$ cat src/rtl/imem_loader.sv
// imem_loader: loads a framed 8-bit host byte stream into 24-bit instruction memory and holds proc in reset until the checksum verifies
module imem_loader #(
    parameter int mem_size = 128
) (
    input  logic        clk,
    input  logic        rst,
    input  logic [7:0]  host_data,
    input  logic        host_valid,
    output logic        host_ready,
    output logic [23:0] iwaddr,
    output logic [23:0] iwdata,
    output logic        iwen,
    output logic        proc_rst,
    output logic        done,
    output logic        err
);
    typedef enum logic [2:0] {CNT_HI, CNT_LO, W0, W1, W2, CHK, DONE, ERR} state_t;
    localparam logic [16:0] max_cnt = 17'(mem_size);
    state_t      state;
    logic [15:0] cnt;
    logic [15:0] idx;
    logic [15:0] word;
    logic [7:0]  csum;
    logic        take;
    assign take = host_valid && host_ready;
    always_ff @(posedge clk or posedge rst) begin
        if (rst) begin
            state      <= CNT_HI;
            cnt        <= '0;
            idx        <= '0;
            word       <= '0;
            csum       <= '0;
            iwaddr     <= '0;
            iwdata     <= '0;
            iwen       <= 1'b0;
            host_ready <= 1'b1;
            proc_rst   <= 1'b1;
            done       <= 1'b0;
            err        <= 1'b0;
        end else begin
            iwen <= 1'b0;
            if (take) begin
                // the checksum byte itself is never folded into the running XOR
                if (state != CHK) csum <= csum ^ host_data;
                case (state)
                    CNT_HI: begin
                        cnt[15:8] <= host_data;
                        state     <= CNT_LO;
                    end
                    CNT_LO: begin
                        cnt[7:0] <= host_data;
                        if ({1'b0, cnt[15:8], host_data} > max_cnt) begin
                            state      <= ERR;
                            err        <= 1'b1;
                            host_ready <= 1'b0;
                        end else begin
                            state <= ({cnt[15:8], host_data} == 16'd0) ? CHK : W0;
                        end
                    end
                    W0: begin
                        word[15:8] <= host_data;
                        state      <= W1;
                    end
                    W1: begin
                        word[7:0] <= host_data;
                        state     <= W2;
                    end
                    W2: begin
                        iwdata <= {word, host_data};
                        iwaddr <= {8'h00, idx};
                        iwen   <= 1'b1;
                        idx    <= idx + 16'd1;
                        state  <= (idx == cnt - 16'd1) ? CHK : W0;
                    end
                    CHK: begin
                        state      <= (host_data == csum) ? DONE : ERR;
                        done       <= host_data == csum;
                        err        <= host_data != csum;
                        proc_rst   <= host_data != csum;
                        host_ready <= 1'b0;
                    end
                    default: state <= state;
                endcase
            end
        end
    end
endmodule
$ cat config.mk
export PLATFORM = asap7
export DESIGN_NAME = imem_loader
export DESIGN_NICKNAME = d
export VERILOG_FILES = /design/src/rtl/imem_loader.sv
export SDC_FILE = /design/constraint.sdc
export NUM_CORES = 1
export LEC_CHECK = 0
export CAP_MARGIN = 20
export CORE_AREA = 1 1 13.2 13.4
export CORNER = BC
export CTS_BUF_LIST = BUFx4_ASAP7_75t_R
export DETAILED_ROUTE_END_ITERATION = 12
export DIE_AREA = 0 0 14.2 14.4
export DONT_BUFFER_PORTS = 1
export PLACE_DENSITY = 0.74
export SYNTH_ARGS = -nofsm -noshare
export SYNTH_HDL_FRONTEND = slang
export SYNTH_SLANG_ARGS = --single-unit
$ cat constraint.sdc
# times in ps, capacitances in fF
create_clock -name clk -period 368 [get_ports clk]
set_clock_uncertainty 10 [all_clocks]
set_input_delay 0 -clock clk [delete_from_list [all_inputs] [get_ports clk]]
set_output_delay 0 -clock clk [all_outputs]
set_load 2 [all_outputs]
### Word level (Yosys, flattened, before mapping)

Cells that the tools add are included.
W data, S select, Z words.

* register bits after elaboration: 104
* input port bits: 11
* output and inout port bits: 53

* add/sub/neg operators: 2
* $lt $le $gt $ge: 1
* eq/ne operators: 10
* muxes and demuxes: 11
* bitwise logic cells: 1
* reductions and logical operators: 14

Operator list (number)
* $pmux W3 S6: 1
* $add A16 B1 Y16 const B: 1
* $eq A16 B16 Y1: 1
* $gt A16 B8 Y1 const B: 1
* $logic_not A16 Y1: 1
* $reduce_and A2 Y1: 8
* $sub A16 B1 Y16 const B: 1
* $mux W3: 3
* $eq A8 B8 Y1: 1
* $ne A8 B8 Y1: 1
* $xor A8 B8 Y8: 1
* $eq A3 B2 Y1 const B: 2
* $eq A3 B3 Y1 const B: 2
* $reduce_bool A6 Y1: 1
* $mux W1: 5
* $pmux W1 S2: 2
* $eq A3 B1 Y1 const B: 1
* $logic_not A3 Y1: 1
* $ne A3 B3 Y1 const B: 1
* $reduce_and A3 Y1: 1
* $ne A2 B2 Y1 const B: 1
* $reduce_bool A2 Y1: 1
* $logic_and A1 B1 Y1: 1

### Longest topological paths before layout

Gate-level depths: netlist of run 1.

* word-level depth: 4
* depth in mapped cells: 8
* mapped depth without buffers: 6

### Worst setup path after synthesis of run 1

OpenSTA, ideal clock, no wires.

* path kind: reg2reg
* from: register state[1]
* to: register idx[15]
* library setup time: 14.7 ps
* data arrival time: 233.0 ps
* data required time: 343.3 ps
* slack: 110.3 ps
* cell stages (with the launch flop): 7
* period minus slack after synthesis: 257.7 ps
* cell sequence: DFFASRHQNx1 INVx1 OR5x1 OR4x1 OR5x1 OR3x1 XOR2x2

* cells in the longest elaborated chain, start to end: 2

Ends and longest elaborated chain
* start: declaration: RTL line 19 `state_t state;`
* start signal: assignment: RTL line 57 `state <= ({cnt[15:8], host_data} == 16'd0) ? CHK : W0;`
* start signal: assignment: RTL line 73 `state <= (idx == cnt - 16'd1) ? CHK : W0;`
* start signal: assignment: RTL line 76 `state <= (host_data == csum) ? DONE : ERR;`
* $eq A3 B3 Y1: RTL line 45 `case (state)`
* $reduce_and A2 Y1 (no source line)
* end signal: assignment: RTL line 72 `idx <= idx + 16'd1;`
* end: declaration: RTL line 21 `logic [15:0] idx;`

Every way passes these cells.
A chain may end at the register's enable or synchronous reset.

### Worst setup path after layout of run 1

* from: register state[0]
* to: register iwdata[9]

* cells in the longest elaborated chain, start to end: 2

Ends and longest elaborated chain
* $eq A3 B3 Y1: RTL line 45
* $reduce_and A2 Y1 (no source line)
* end signal: assignment: RTL line 69 `iwdata <= {word, host_data};`
* end: declaration: RTL line 11 `output logic [23:0] iwdata,`

Every way passes these cells.

==> results of run 1 <==
-- worst max-delay path, cell delays in order, from the launching register on --
cell and delay (ps):
DFFASRHQNx1 65, INVx3 18, OR5x1 39, BUFx3 38, INVx1 20, BUFx6f 33, OA21x2 26
-- state kept, by name, indices dropped and copies added (netlist names) --
name	count
iwdata	24
proc_rst	1
iwen	1
host_ready	1
csum	8
idx	16
iwaddr	16
done	1
state	3
cnt	16
word	16
err	1
-- what timing repair did --
action	4_1_cts	5_1_grt
hold buffers	61	1
gates resized for setup	0	0
endpoints found under the hold margin	134	2
-- layout make-up --
class,count,share of cell area
clock buffer,9,0.00987
inverter,69,0.0329
clock inverter,7,0.00846
tap,90,0.0282
tie,112,0.0527
multi-input combinational,337,0.391
timing repair buffer,66,0.0530
sequential,104,0.424
-- metal layers --
metal,track usage,wire [microns]
M7,0,0
M6,0,0
M5,0.0252,35
M4,0.0247,184
M3,0.187,747
M2,0.229,550
-- layout by cell type (no fill, tap or decap), types with 2 or more instances in the layout --
master	count
NOR2x1	4
INVx1	67
AND4x1	8
AO31x2	2
TIELOx1	8
AND5x1	4
OA21x2	76
TIEHIx1	104
INVx2	4
NAND2x1	76
AND3x1	18
XNOR2x2	24
AOI21x1	7
BUFx2	62
XOR2x2	22
AND2x2	18
BUFx3	3
AO32x1	2
OR5x1	8
DFFASRHQNx1	104
OA211x2	4
NAND3x1	4
AO21x1	12
BUFx4	9
INVx3	2
OR2x2	7
OAI21x1	8
NOR3x1	2
OR3x1	17
OR4x1	8
-- kinds of logic (layout without fill, tap and decap cells) --
family,Yosys count,count (layout)
buffers and inverters,112,151
flip-flops,104,104
other,2,112
AND/OR/NAND/NOR,175,175
XOR/XNOR,46,46
AO/OA/AOI/OAI,116,116
-- through the flow --
stage | utilization | instance area (sq um) | total power [mW] | worst slack, ps | hold WS, ps
3_3_place_gp | 0.588 | 86.8 | 0.460 | 93.9 | -4.52
4_1_cts | 0.630 | 92.9 | 0.691 | 86.4 | 0.0394
5_1_grt | 0.630 | 93.0 | 0.710 | 72.4 | 1.01
3_5_place_dp | 0.588 | 86.8 | 0.461 | 91.5 | -4.41
6_report | 0.630 | 93.0 | 0.690 | 81.2 | 2.75
2_1_floorplan | - | 87.0 | 0.463 | 85.2 | -4.57
-- worst paths after layout --
check / startpoint / endpoint / slack [ps] / cells past startpoint
worst max-delay path: state[0]$_DFFE_PP0P_ / iwdata[9]$_DFFE_PP0P_ / 81 / 6
worst min-delay path: host_data[4] / cnt[4]$_DFFE_PP0P_ / 3 / 5
worst max register to register: state[0]$_DFFE_PP0P_ / iwdata[9]$_DFFE_PP0P_ / 81 / 6
worst min register to register: done$_DFFE_PP0P_ / done$_DFFE_PP0P_ / 29 / 1
max in group asynchronous: rst / host_ready$_DFFE_PP1P_ / 280 / 7
min in group asynchronous: rst / word[12]$_DFFE_PP0P_ / 8 / 7
-- power breakdown --
part           internal [mW]  leakage (nW)  switching, mW
clock network         0.0705          1.09          0.150
registers              0.354          12.7         0.0151
logic                 0.0462          35.1         0.0547
total                  0.470          48.8          0.220
==> summary.txt, run 1 <==
STA
  – Post-route minimum period: 287 ps
  – Pins Over Slew Limit: 0
  – Sum of negative setup slack: 0 ps
  – Slew @ Worst Pin: 119 ps
  – Period utilisation layout: 0.779
  – Hold Fails Final Rpt: 0
  – Slew HR: 0.628
  – FMAX: 3490 MHz
  – Count of final setup violators: 0
  – RSZ-0062 raised after global routing: false

Drt
  – Vias per Instance: 6.70
  – DRT antenna net count: 0
  – Initial DRC count: 163
  – Drc violations: 0
  – WL final: 1520 microns
  – Drt wl/cell: 1.91 microns
  – DRT Pass-1 Iters: 4
  – Vias: 5320

Placement
  – Post-Place Cells: 716
  – # port buffers: 0
  – GPL Wtd Cong: 0.606
  – HPWL Detailed: 1040 microns

Global route
  – Total grt overflow: 0
  – Pin count of the biggest net entering global routing: 53
  – GRT Overall Usage: 0.0947
  – Vias in the first global route: 4899
  – First-pass GRT wire length: 2460 microns

Final layout
  – P&R area growth vs syn: 13.2%
  – Final Net Count: 710
  – Area of the multi-input gates: 36.4 sq um
  – Layout cell share with drive strength beyond 1: 0.339
  – Fillers: 746
  – Reg area: 39.4 sq um
  – Diode count: 0
  – Post-Layout Cell Count: 794

Outcome
  – Status: completed

Synth
  – Top cells by area, synth: DFFASRHQNx1 (48%), OA21x2 (9.4%), NAND2x1 (8.1%), XNOR2x2 (4.7%), XOR2x2 (4.3%)
  – Ys flop type: DFFASRHQNx1
  – Most frequent cell after synthesis: DFFASRHQNx1
  – Compound-gate portion of the synthesized area: 0.152
  – Dominant cell type by area after synthesis: DFFASRHQNx1
  – Sequential area share after synthesis: 0.480
  – Syn avg cell area: 0.148 sq um
  – Top cell type's share of synthesized area: 0.480
  – Synth cell types: 35
  – Post-synthesis adder-cell area fraction: 0
  – Largest family of logic cells by synthesized area: simple AND/OR/NAND/NOR gates
  – Synth Instances: 555
  – Fraction of registers with async set/reset: 1.00
  – #FFs+latches synth: 104
  – Commonest cells in the netlist: DFFASRHQNx1 (104), NAND2x1 (76), OA21x2 (76)
  – Xor-xnor portion of the synthesized cell area: 0.0898
  – Synth warn: 1
  – Area share of and/or/nand/nor cells after synthesis: 0.201
  – Post-synth design cell area: 82.2 sq um

Floorplanning
  – Core area: 148 sq um
  – Chip width: 14.2 microns
  – Die Area: 204 sq um
  – Die Height: 14.4 microns
  – Io pins: 64
  – Initial core utilization: 0.557
  – # rows: 45

Clocking
  – Postcts setup bufs: 0
  – Worst skew pair latency: 50 ps
  – CTS H-tree depth: 3
  – Root buffer cell: BUFx4
  – Clock Sinks: 104
  – Worst-path clk slew: 23 ps
  – TritonCTS clock tree: built
  – Inserted Clock Buffers: 9
  – Clock Path Buffers: 2

Setup path
  – Worst EP arrival: 315 ps
  – CP Class: flip-flop to flip-flop
  – Startpoint types: flip-flop
  – Critical Path Sink Type: flip-flop
  – Worst Path Required: 396 ps
  – Worst-path fanout max: 52

Power and ir drop
  – Cell Pwr Density: 7420 mW/mm^2
  – Worst VDD drop: 0.00229 V
  – LEAKAGE: 48.8 nW

Run
  – Max-cap violations: 0

Hold path
  – Min-Delay Path Class: primary input to flip-flop
No activity file was read; power rests on OpenSTA's default activity.
==> inputs of run 2 (changes only) <==
--- a/config.mk
+++ b/config.mk
@@ -5,12 +5,13 @@
 export SDC_FILE = /design/constraint.sdc
 export NUM_CORES = 1
 export LEC_CHECK = 0
+export ABC_AREA = 1
 export CAP_MARGIN = 20
-export CORE_AREA = 1 1 13.2 13.4
+export CORE_AREA = 1 1 13.4 13.6
 export CORNER = BC
 export CTS_BUF_LIST = BUFx4_ASAP7_75t_R
 export DETAILED_ROUTE_END_ITERATION = 12
-export DIE_AREA = 0 0 14.2 14.4
+export DIE_AREA = 0 0 14.4 14.6
 export DONT_BUFFER_PORTS = 1
 export PLACE_DENSITY = 0.74
 export SYNTH_ARGS = -nofsm -noshare
==> constraint.sdc (replaced) <==
# times in ps, capacitances in fF
create_clock -name clk -period 280 [get_ports clk]
set_clock_uncertainty 10 [all_clocks]
set_input_delay 0 -clock clk [delete_from_list [all_inputs] [get_ports clk]]
set_output_delay 0 -clock clk [all_outputs]
set_load 2 [all_outputs]
==> run 2 against run 1 <==
Compared with the run above: clock power is 35% higher; critical endpoint is now state[1]$_DFFE_PP0P_; worst setup slack worse by 66 ps; final cell count is 11% higher; non-clock buffer count is 14 higher; sequential power grew to 2.8 times the previous value; design area is 5.6% higher; critical path type unchanged; core utilization is 0.93 points higher; first-iteration DRC count is 66% lower; synthesized cell count is 11% higher; critical path depth is 6 higher.
==> summary.txt, run 2 <==
Floorplanning
  – Die Height: 14.6 microns
  – Die Area: 210 sq um
  – Core area: 154 sq um
  – Chip width: 14.4 microns
  – Io pins: 64
  – # rows: 46
  – Initial core utilization: 0.552

Drt
  – Drt wl/cell: 1.81 microns
  – Vias: 5772
  – DRT Pass-1 Iters: 4
  – Vias per Instance: 6.52
  – WL final: 1610 microns
  – Initial DRC count: 56
  – Drc violations: 0
  – DRT antenna net count: 0

Power and ir drop
  – LEAKAGE: 48.0 nW
  – Total Power: 2.54 mW
  – Worst VDD drop: 0.00582 V
  – Cell Pwr Density: 25900 mW/mm^2

Final layout
  – Reg area: 39.4 sq um
  – Biggest register: iwdata
  – Final Net Count: 799
  – Most frequent cells in the layout: DFFASRHQNx1 (104), TIEHIx1 (104), INVx1 (102)
  – Layout cell share with drive strength beyond 1: 0.223
  – Final Util: 0.639
  – Diode count: 0
  – Fillers: 809
  – Max reg flops: 24
  – Final Cell Area: 98.2 sq um
  – Area of the multi-input gates: 38.6 sq um
  – P&R area growth vs syn: 15.8%

Setup path
  – CP Class: flip-flop to flip-flop
  – Slowest-stage cell, CP: DFFASRHQNx1
  – Most frequent cell on the critical path: NAND2x1
  – Startpoint types: flip-flop
  – Worst-path fanout max: 6
  – Worst EP arrival: 292 ps
  – Worst Path Required: 307 ps
  – Critical Path Sink Type: flip-flop
  – CP Cell Sequence: NAND2x1 -> NOR2x2 -> NAND2x2 -> NOR2x2 -> INVx1 -> NAND2x1 -> XOR2x2 -> NAND3x2 -> NOR2x1 -> NAND2x1 -> AOI21x1 -> AOI21x1
  – Critical Path Max Stage Delay: 52 ps

Synth
  – #FFs+latches synth: 104
  – Dominant cell type by area after synthesis: DFFASRHQNx1
  – Post-synth design cell area: 84.8 sq um
  – Fraction of registers with async set/reset: 1.00
  – Top cells by area, synth: DFFASRHQNx1 (46%), NAND2x1 (7.6%), NOR2x1 (6.9%), AO21x1 (5.9%), INVx1 (5.3%)
  – Sequential area share after synthesis: 0.465
  – Top cell type's share of synthesized area: 0.465
  – Commonest cells in the netlist: DFFASRHQNx1 (104), INVx1 (103), NAND2x1 (74)
  – Synth Instances: 615
  – Syn avg cell area: 0.138 sq um
  – Most frequent cell after synthesis: DFFASRHQNx1
  – Synth cell types: 30
  – Synth warn: 1
  – Ys flop type: DFFASRHQNx1

STA
  – Period utilisation layout: 0.946
  – RSZ-0062 raised after global routing: false
  – Slew HR: 0.668
  – Count of final setup violators: 0
  – Pins Over Slew Limit: 0
  – Post-route minimum period: 265 ps
  – Hold Fails Final Rpt: 0
  – Sum of negative setup slack: 0 ps
  – FMAX: 3780 MHz
  – Slew @ Worst Pin: 106 ps

Outcome
  – Status: completed

Clocking
  – Inserted Clock Buffers: 9
  – TritonCTS clock tree: built
  – Worst-path clk slew: 22 ps
  – Root buffer cell: BUFx4
  – Worst skew pair latency: 50 ps
  – Postcts setup bufs: 0
  – Clock Path Buffers: 2
  – Post-CTS Resized: 0
  – CTS H-tree depth: 3
  – Clock Sinks: 104

Global route
  – Total grt overflow: 0
  – First-pass GRT wire length: 2630 microns
  – GRT Overall Usage: 0.0964
  – Pin count of the biggest net entering global routing: 43
  – Vias in the first global route: 5434

Placement
  – GPL Wtd Cong: 0.571
  – HPWL Detailed: 1130 microns
  – Area after DPL: 91.8 sq um
  – # port buffers: 0

Hold path
  – Min-Delay Path Class: primary input to flip-flop

Run
  – Max-cap violations: 0
run 2: cell count changes after synthesis, moves of 8 or more:
cell | previous run | this run
NOR2x1 | 4 | 67
AO21x1 | 12 | 57
OA21x2 | 76 | 34
INVx1 | 68 | 103
AND3x1 | 18 | 39
BUFx2 | 41 | 21
OR3x1 | 17 | 1
XNOR2x2 | 24 | 12
OAI21x1 | 8 | 17
AND2x2 | 18 | 10
run 2: report_power, final:
group	switching (mW)	internal (mW)	leakage (nW)
Combinational	0.659	0.556	34.5
Clock	0.195	0.100	1.15
Sequential	0.169	0.862	12.3
Total	1.02	1.52	48.0
run 2: path summary, 6_finish.rpt:
kind | start | end | slack [ps] | cells after the start
setup / recovery | cnt[2]$_DFFE_PP0P_ | state[1]$_DFFE_PP0P_ | 15 | 12
hold / removal | host_data[1] | word[1]$_DFFE_PP0P_ | 4 | 5
setup reg to reg | cnt[2]$_DFFE_PP0P_ | state[1]$_DFFE_PP0P_ | 15 | 12
hold reg to reg | done$_DFFE_PP0P_ | done$_DFFE_PP0P_ | 31 | 1
max in group asynchronous | rst | csum[2]$_DFFE_PP0P_ | 192 | 8
min in group asynchronous | rst | csum[1]$_DFFE_PP0P_ | 6 | 7
run 2: repair_timing:
item | CTS | global route
endpoints found under the setup margin | 0 | 0
endpoints found under the hold margin | 145 | 0
hold buffers | 64 | 0
run 2: cells by family after synthesis:
family,Yosys count,synth area share
and+or+nand+nor,223,0.251
buffers and inverters,131,0.0791
AOI/OAI and AO/OA,124,0.145
DFF,104,0.465
xor gates and xnor gates,31,0.0588
other,2,0.00103
run 2: routing by layer:
metal / up-vias / routed length, microns / global-route usage
M7: - / 0 / 0
M6: 0 / 0 / 0
M5: 0 / 53 / 0.0279
M4: 49 / 173 / 0.0224
M3: 362 / 796 / 0.199
M2: 3206 / 582 / 0.222
M1: 2155 / - / -
run 2: final cells by class:
class	count	share of cell area
sequential	104	0.401
clock buffer	10	0.0104
multi-input combinational	378	0.393
clock inverter	6	0.00757
inverter	103	0.0460
tie	112	0.0499
timing repair buffer	80	0.0641
tap	92	0.0273
run 2: per-stage QoR:
step | cells | hold WS, ps | setup slack [ps]
2_1_floorplan | 725 | -7.08 | 27.5
3_3_place_gp | 805 | -5.65 | 26.1
3_5_place_dp | 805 | -5.70 | 22.4
4_1_cts | 885 | 1.44 | 17.8
5_1_grt | 885 | 1.26 | 3.77
6_report | 885 | 3.87 | 15.2
run 2: critical path: cells and delay by family (launching register included):
kind                      cells  cell delay, ps
DFF                           1              52
and+or+nand+nor               8             134
xor gates and xnor gates      1              25
buffers and inverters         1               9
AOI/OAI and AO/OA             2              18
==> inputs of run 3 (changes only) <==
--- a/config.mk
+++ b/config.mk
@@ -5,13 +5,12 @@
 export SDC_FILE = /design/constraint.sdc
 export NUM_CORES = 1
 export LEC_CHECK = 0
-export ABC_AREA = 1
 export CAP_MARGIN = 20
-export CORE_AREA = 1 1 13.4 13.6
+export CORE_AREA = 1 1 13.2 13.4
 export CORNER = BC
 export CTS_BUF_LIST = BUFx4_ASAP7_75t_R
 export DETAILED_ROUTE_END_ITERATION = 12
-export DIE_AREA = 0 0 14.4 14.6
+export DIE_AREA = 0 0 14.2 14.4
 export DONT_BUFFER_PORTS = 1
 export PLACE_DENSITY = 0.74
 export SYNTH_ARGS = -nofsm -noshare
==> run 3 against run 2 <==
Compared with the run above: global-route usage hardly changed; worst hold slack got worse by 1.9 ps; die area down 2.7%; count of clock-buffer cells in the layout decreased by 1; core utilization is 0.055 points higher; wire length fell by 1.7%; worst setup slack worse by 4.3 ps; largest power group is now registers.
==> summary.txt, run 3 (same netlist as run 1, synthesis figures left out) <==
Outcome
  – Status: completed

Hold path
  – Min-Delay Path Class: primary input to flip-flop
  – Hold Crit Start: host_data[0]

Setup path
  – Slowest-stage cell, CP: DFFASRHQNx1
  – WP buf/inv: 4
  – CP Class: flip-flop to flip-flop
  – CP startpoint: state[0]$_DFFE_PP0P_
  – Worst EP arrival: 297 ps
  – Worst-path fanout max: 37
  – Critical Path Max Stage Delay: 51 ps
  – Critical Path Sink Type: flip-flop
  – CP Cell Sequence: INVx3 -> OR5x1 -> BUFx3 -> INVx1 -> BUFx3 -> OA21x2
  – Reg-to-Reg Start: state[0]$_DFFE_PP0P_
  – Startpoint types: flip-flop
  – Family with the most delay on the worst path: buffers and inverters
  – Most frequent cell on the critical path: BUFx3
  – Worst Path Required: 308 ps

Drt
  – WL final: 1580 microns
  – Drt wl/cell: 1.95 microns
  – Vias: 5520
  – DRT Pass-1 Iters: 4
  – DRT antenna net count: 0
  – Vias per Instance: 6.83
  – Initial DRC count: 155
  – Drc violations: 0

Placement
  – HPWL Detailed: 1080 microns
  – # port buffers: 0
  – GPL Wtd Cong: 0.606
  – Area after DPL: 87.8 sq um

Global route
  – GRT Overall Usage: 0.0966
  – Vias in the first global route: 5009
  – First-pass GRT wire length: 2510 microns
  – Total grt overflow: 0
  – Pin count of the biggest net entering global routing: 38

Floorplanning
  – Io pins: 64
  – # rows: 45
  – Die Height: 14.4 microns
  – Chip width: 14.2 microns
  – Die Area: 204 sq um
  – Initial core utilization: 0.557
  – Core area: 148 sq um

Power and ir drop
  – Seq pwr share: 0.520
  – Net switching power: 302 uW
  – Worst VDD drop: 0.00327 V
  – Cell Pwr Density: 9820 mW/mm^2
  – Switching Share: 0.325
  – LEAKAGE: 50.2 nW
  – Power Internal: 626 uW
  – Combinational fraction of design power: 0.148
  – Clock Power Share: 0.332
  – Total Power: 928 uW

Clocking
  – Postcts setup bufs: 0
  – Root buffer cell: BUFx4
  – Clock Path Buffers: 2
  – Clock Sinks: 104
  – Inserted Clock Buffers: 9
  – CTS H-tree depth: 3
  – Worst skew pair latency: 51 ps
  – Worst-path clk slew: 23 ps
  – TritonCTS clock tree: built

Final layout
  – Most frequent cells in the layout: DFFASRHQNx1 (104), TIEHIx1 (104), NAND2x1 (76), OA21x2 (76), INVx1 (67)
  – Final Net Count: 724
  – P&R area growth vs syn: 15.0%
  – Final Util: 0.640
  – Biggest register: iwdata
  – Diode count: 0
  – Layout cell share with drive strength beyond 1: 0.352
  – Final Cell Area: 94.5 sq um
  – Max reg flops: 24

STA
  – Slew HR: 0.636
  – Period utilisation layout: 0.961
  – Hold WS: 1.96 ps
  – Slew @ Worst Pin: 116 ps
  – Sum of negative setup slack: 0 ps
  – Count of final setup violators: 0
  – Pins Over Slew Limit: 0
  – Post-route minimum period: 269 ps
  – FMAX: 3720 MHz
  – RSZ-0062 raised after global routing: false
  – Hold Fails Final Rpt: 0

Run
  – Max-cap violations: 0
run 3: cell count changes in the layout (fill, tap and decap cells not counted), moves of 16 or more:
| cell | delta |
|---|---|
| OR3x1 | +16 |
| INVx1 | -35 |
| AO21x1 | -45 |
| OA21x2 | +42 |
| AND3x1 | -21 |
| NOR2x1 | -63 |
run 3: power groups by stage:
stage	combinational, mW	sequential, mW	clock, mW
5_1_grt	0.144	0.484	0.323
3_5_place_dp	0.111	0.496	0
4_1_cts	0.136	0.483	0.309
3_3_place_gp	0.109	0.496	0
2_1_floorplan	0.112	0.494	0
6_report	0.137	0.483	0.308
run 3: worst min-delay path, cell delays in order:
cell,delay (ps)
BUFx2,10
BUFx2,12
BUFx2,15
BUFx2,20
OA21x2,18
run 3: per-layer routing:
| metal | up-vias | wire length [microns] | part of all wire | global-route usage |
|---|---|---|---|---|
| M7 | - | 0 | 0 | 0 |
| M3 | 378 | 792 | 0.50 | 0.195 |
| M5 | 0 | 50 | 0.032 | 0.0300 |
| M1 | 2002 | - | - | - |
| M6 | 0 | 0 | 0 | 0 |
| M4 | 51 | 180 | 0.11 | 0.0235 |
| M2 | 3089 | 555 | 0.35 | 0.225 |
run 3: worst paths after layout:
check / end / slack [ps] / depth (start not counted)
worst min register to register: done$_DFFE_PP0P_ / 29 / 1
worst max-delay path: iwdata[15]$_DFFE_PP0P_ / 11 / 6
worst min-delay path: iwdata[0]$_DFFE_PP0P_ / 2 / 5
worst max register to register: iwdata[15]$_DFFE_PP0P_ / 11 / 6
min in group asynchronous: iwen$_DFF_PP0_ / 10 / 7
max in group asynchronous: host_ready$_DFFE_PP1P_ / 180 / 7
run 3: area by class of cell:
| cell class | count | area (sq um) |
|---|---|---|
| multi-input cells | 337 | 36.4 |
| clock buffers | 9 | 0.919 |
| inverters | 69 | 3.06 |
| tie cells | 112 | 4.90 |
| repair buffers | 80 | 6.07 |
| fillers | 733 | 53.1 |
| well taps | 90 | 2.62 |
| flip-flops and latches | 104 | 39.4 |
| clock inverters | 7 | 1.11 |
run 3: timing repair:
item                                   4_1_cts  5_1_grt
hold buffers                                64        0
gates resized for setup                      0        0
endpoints found under the hold margin      160        0
run 3: per-stage QoR:
step           setup slack, ps  std cells
2_1_floorplan             22.3        665
3_3_place_gp              20.9        728
3_5_place_dp              17.4        728
4_1_cts                   13.4        808
5_1_grt                   6.52        808
6_report                  10.9        808
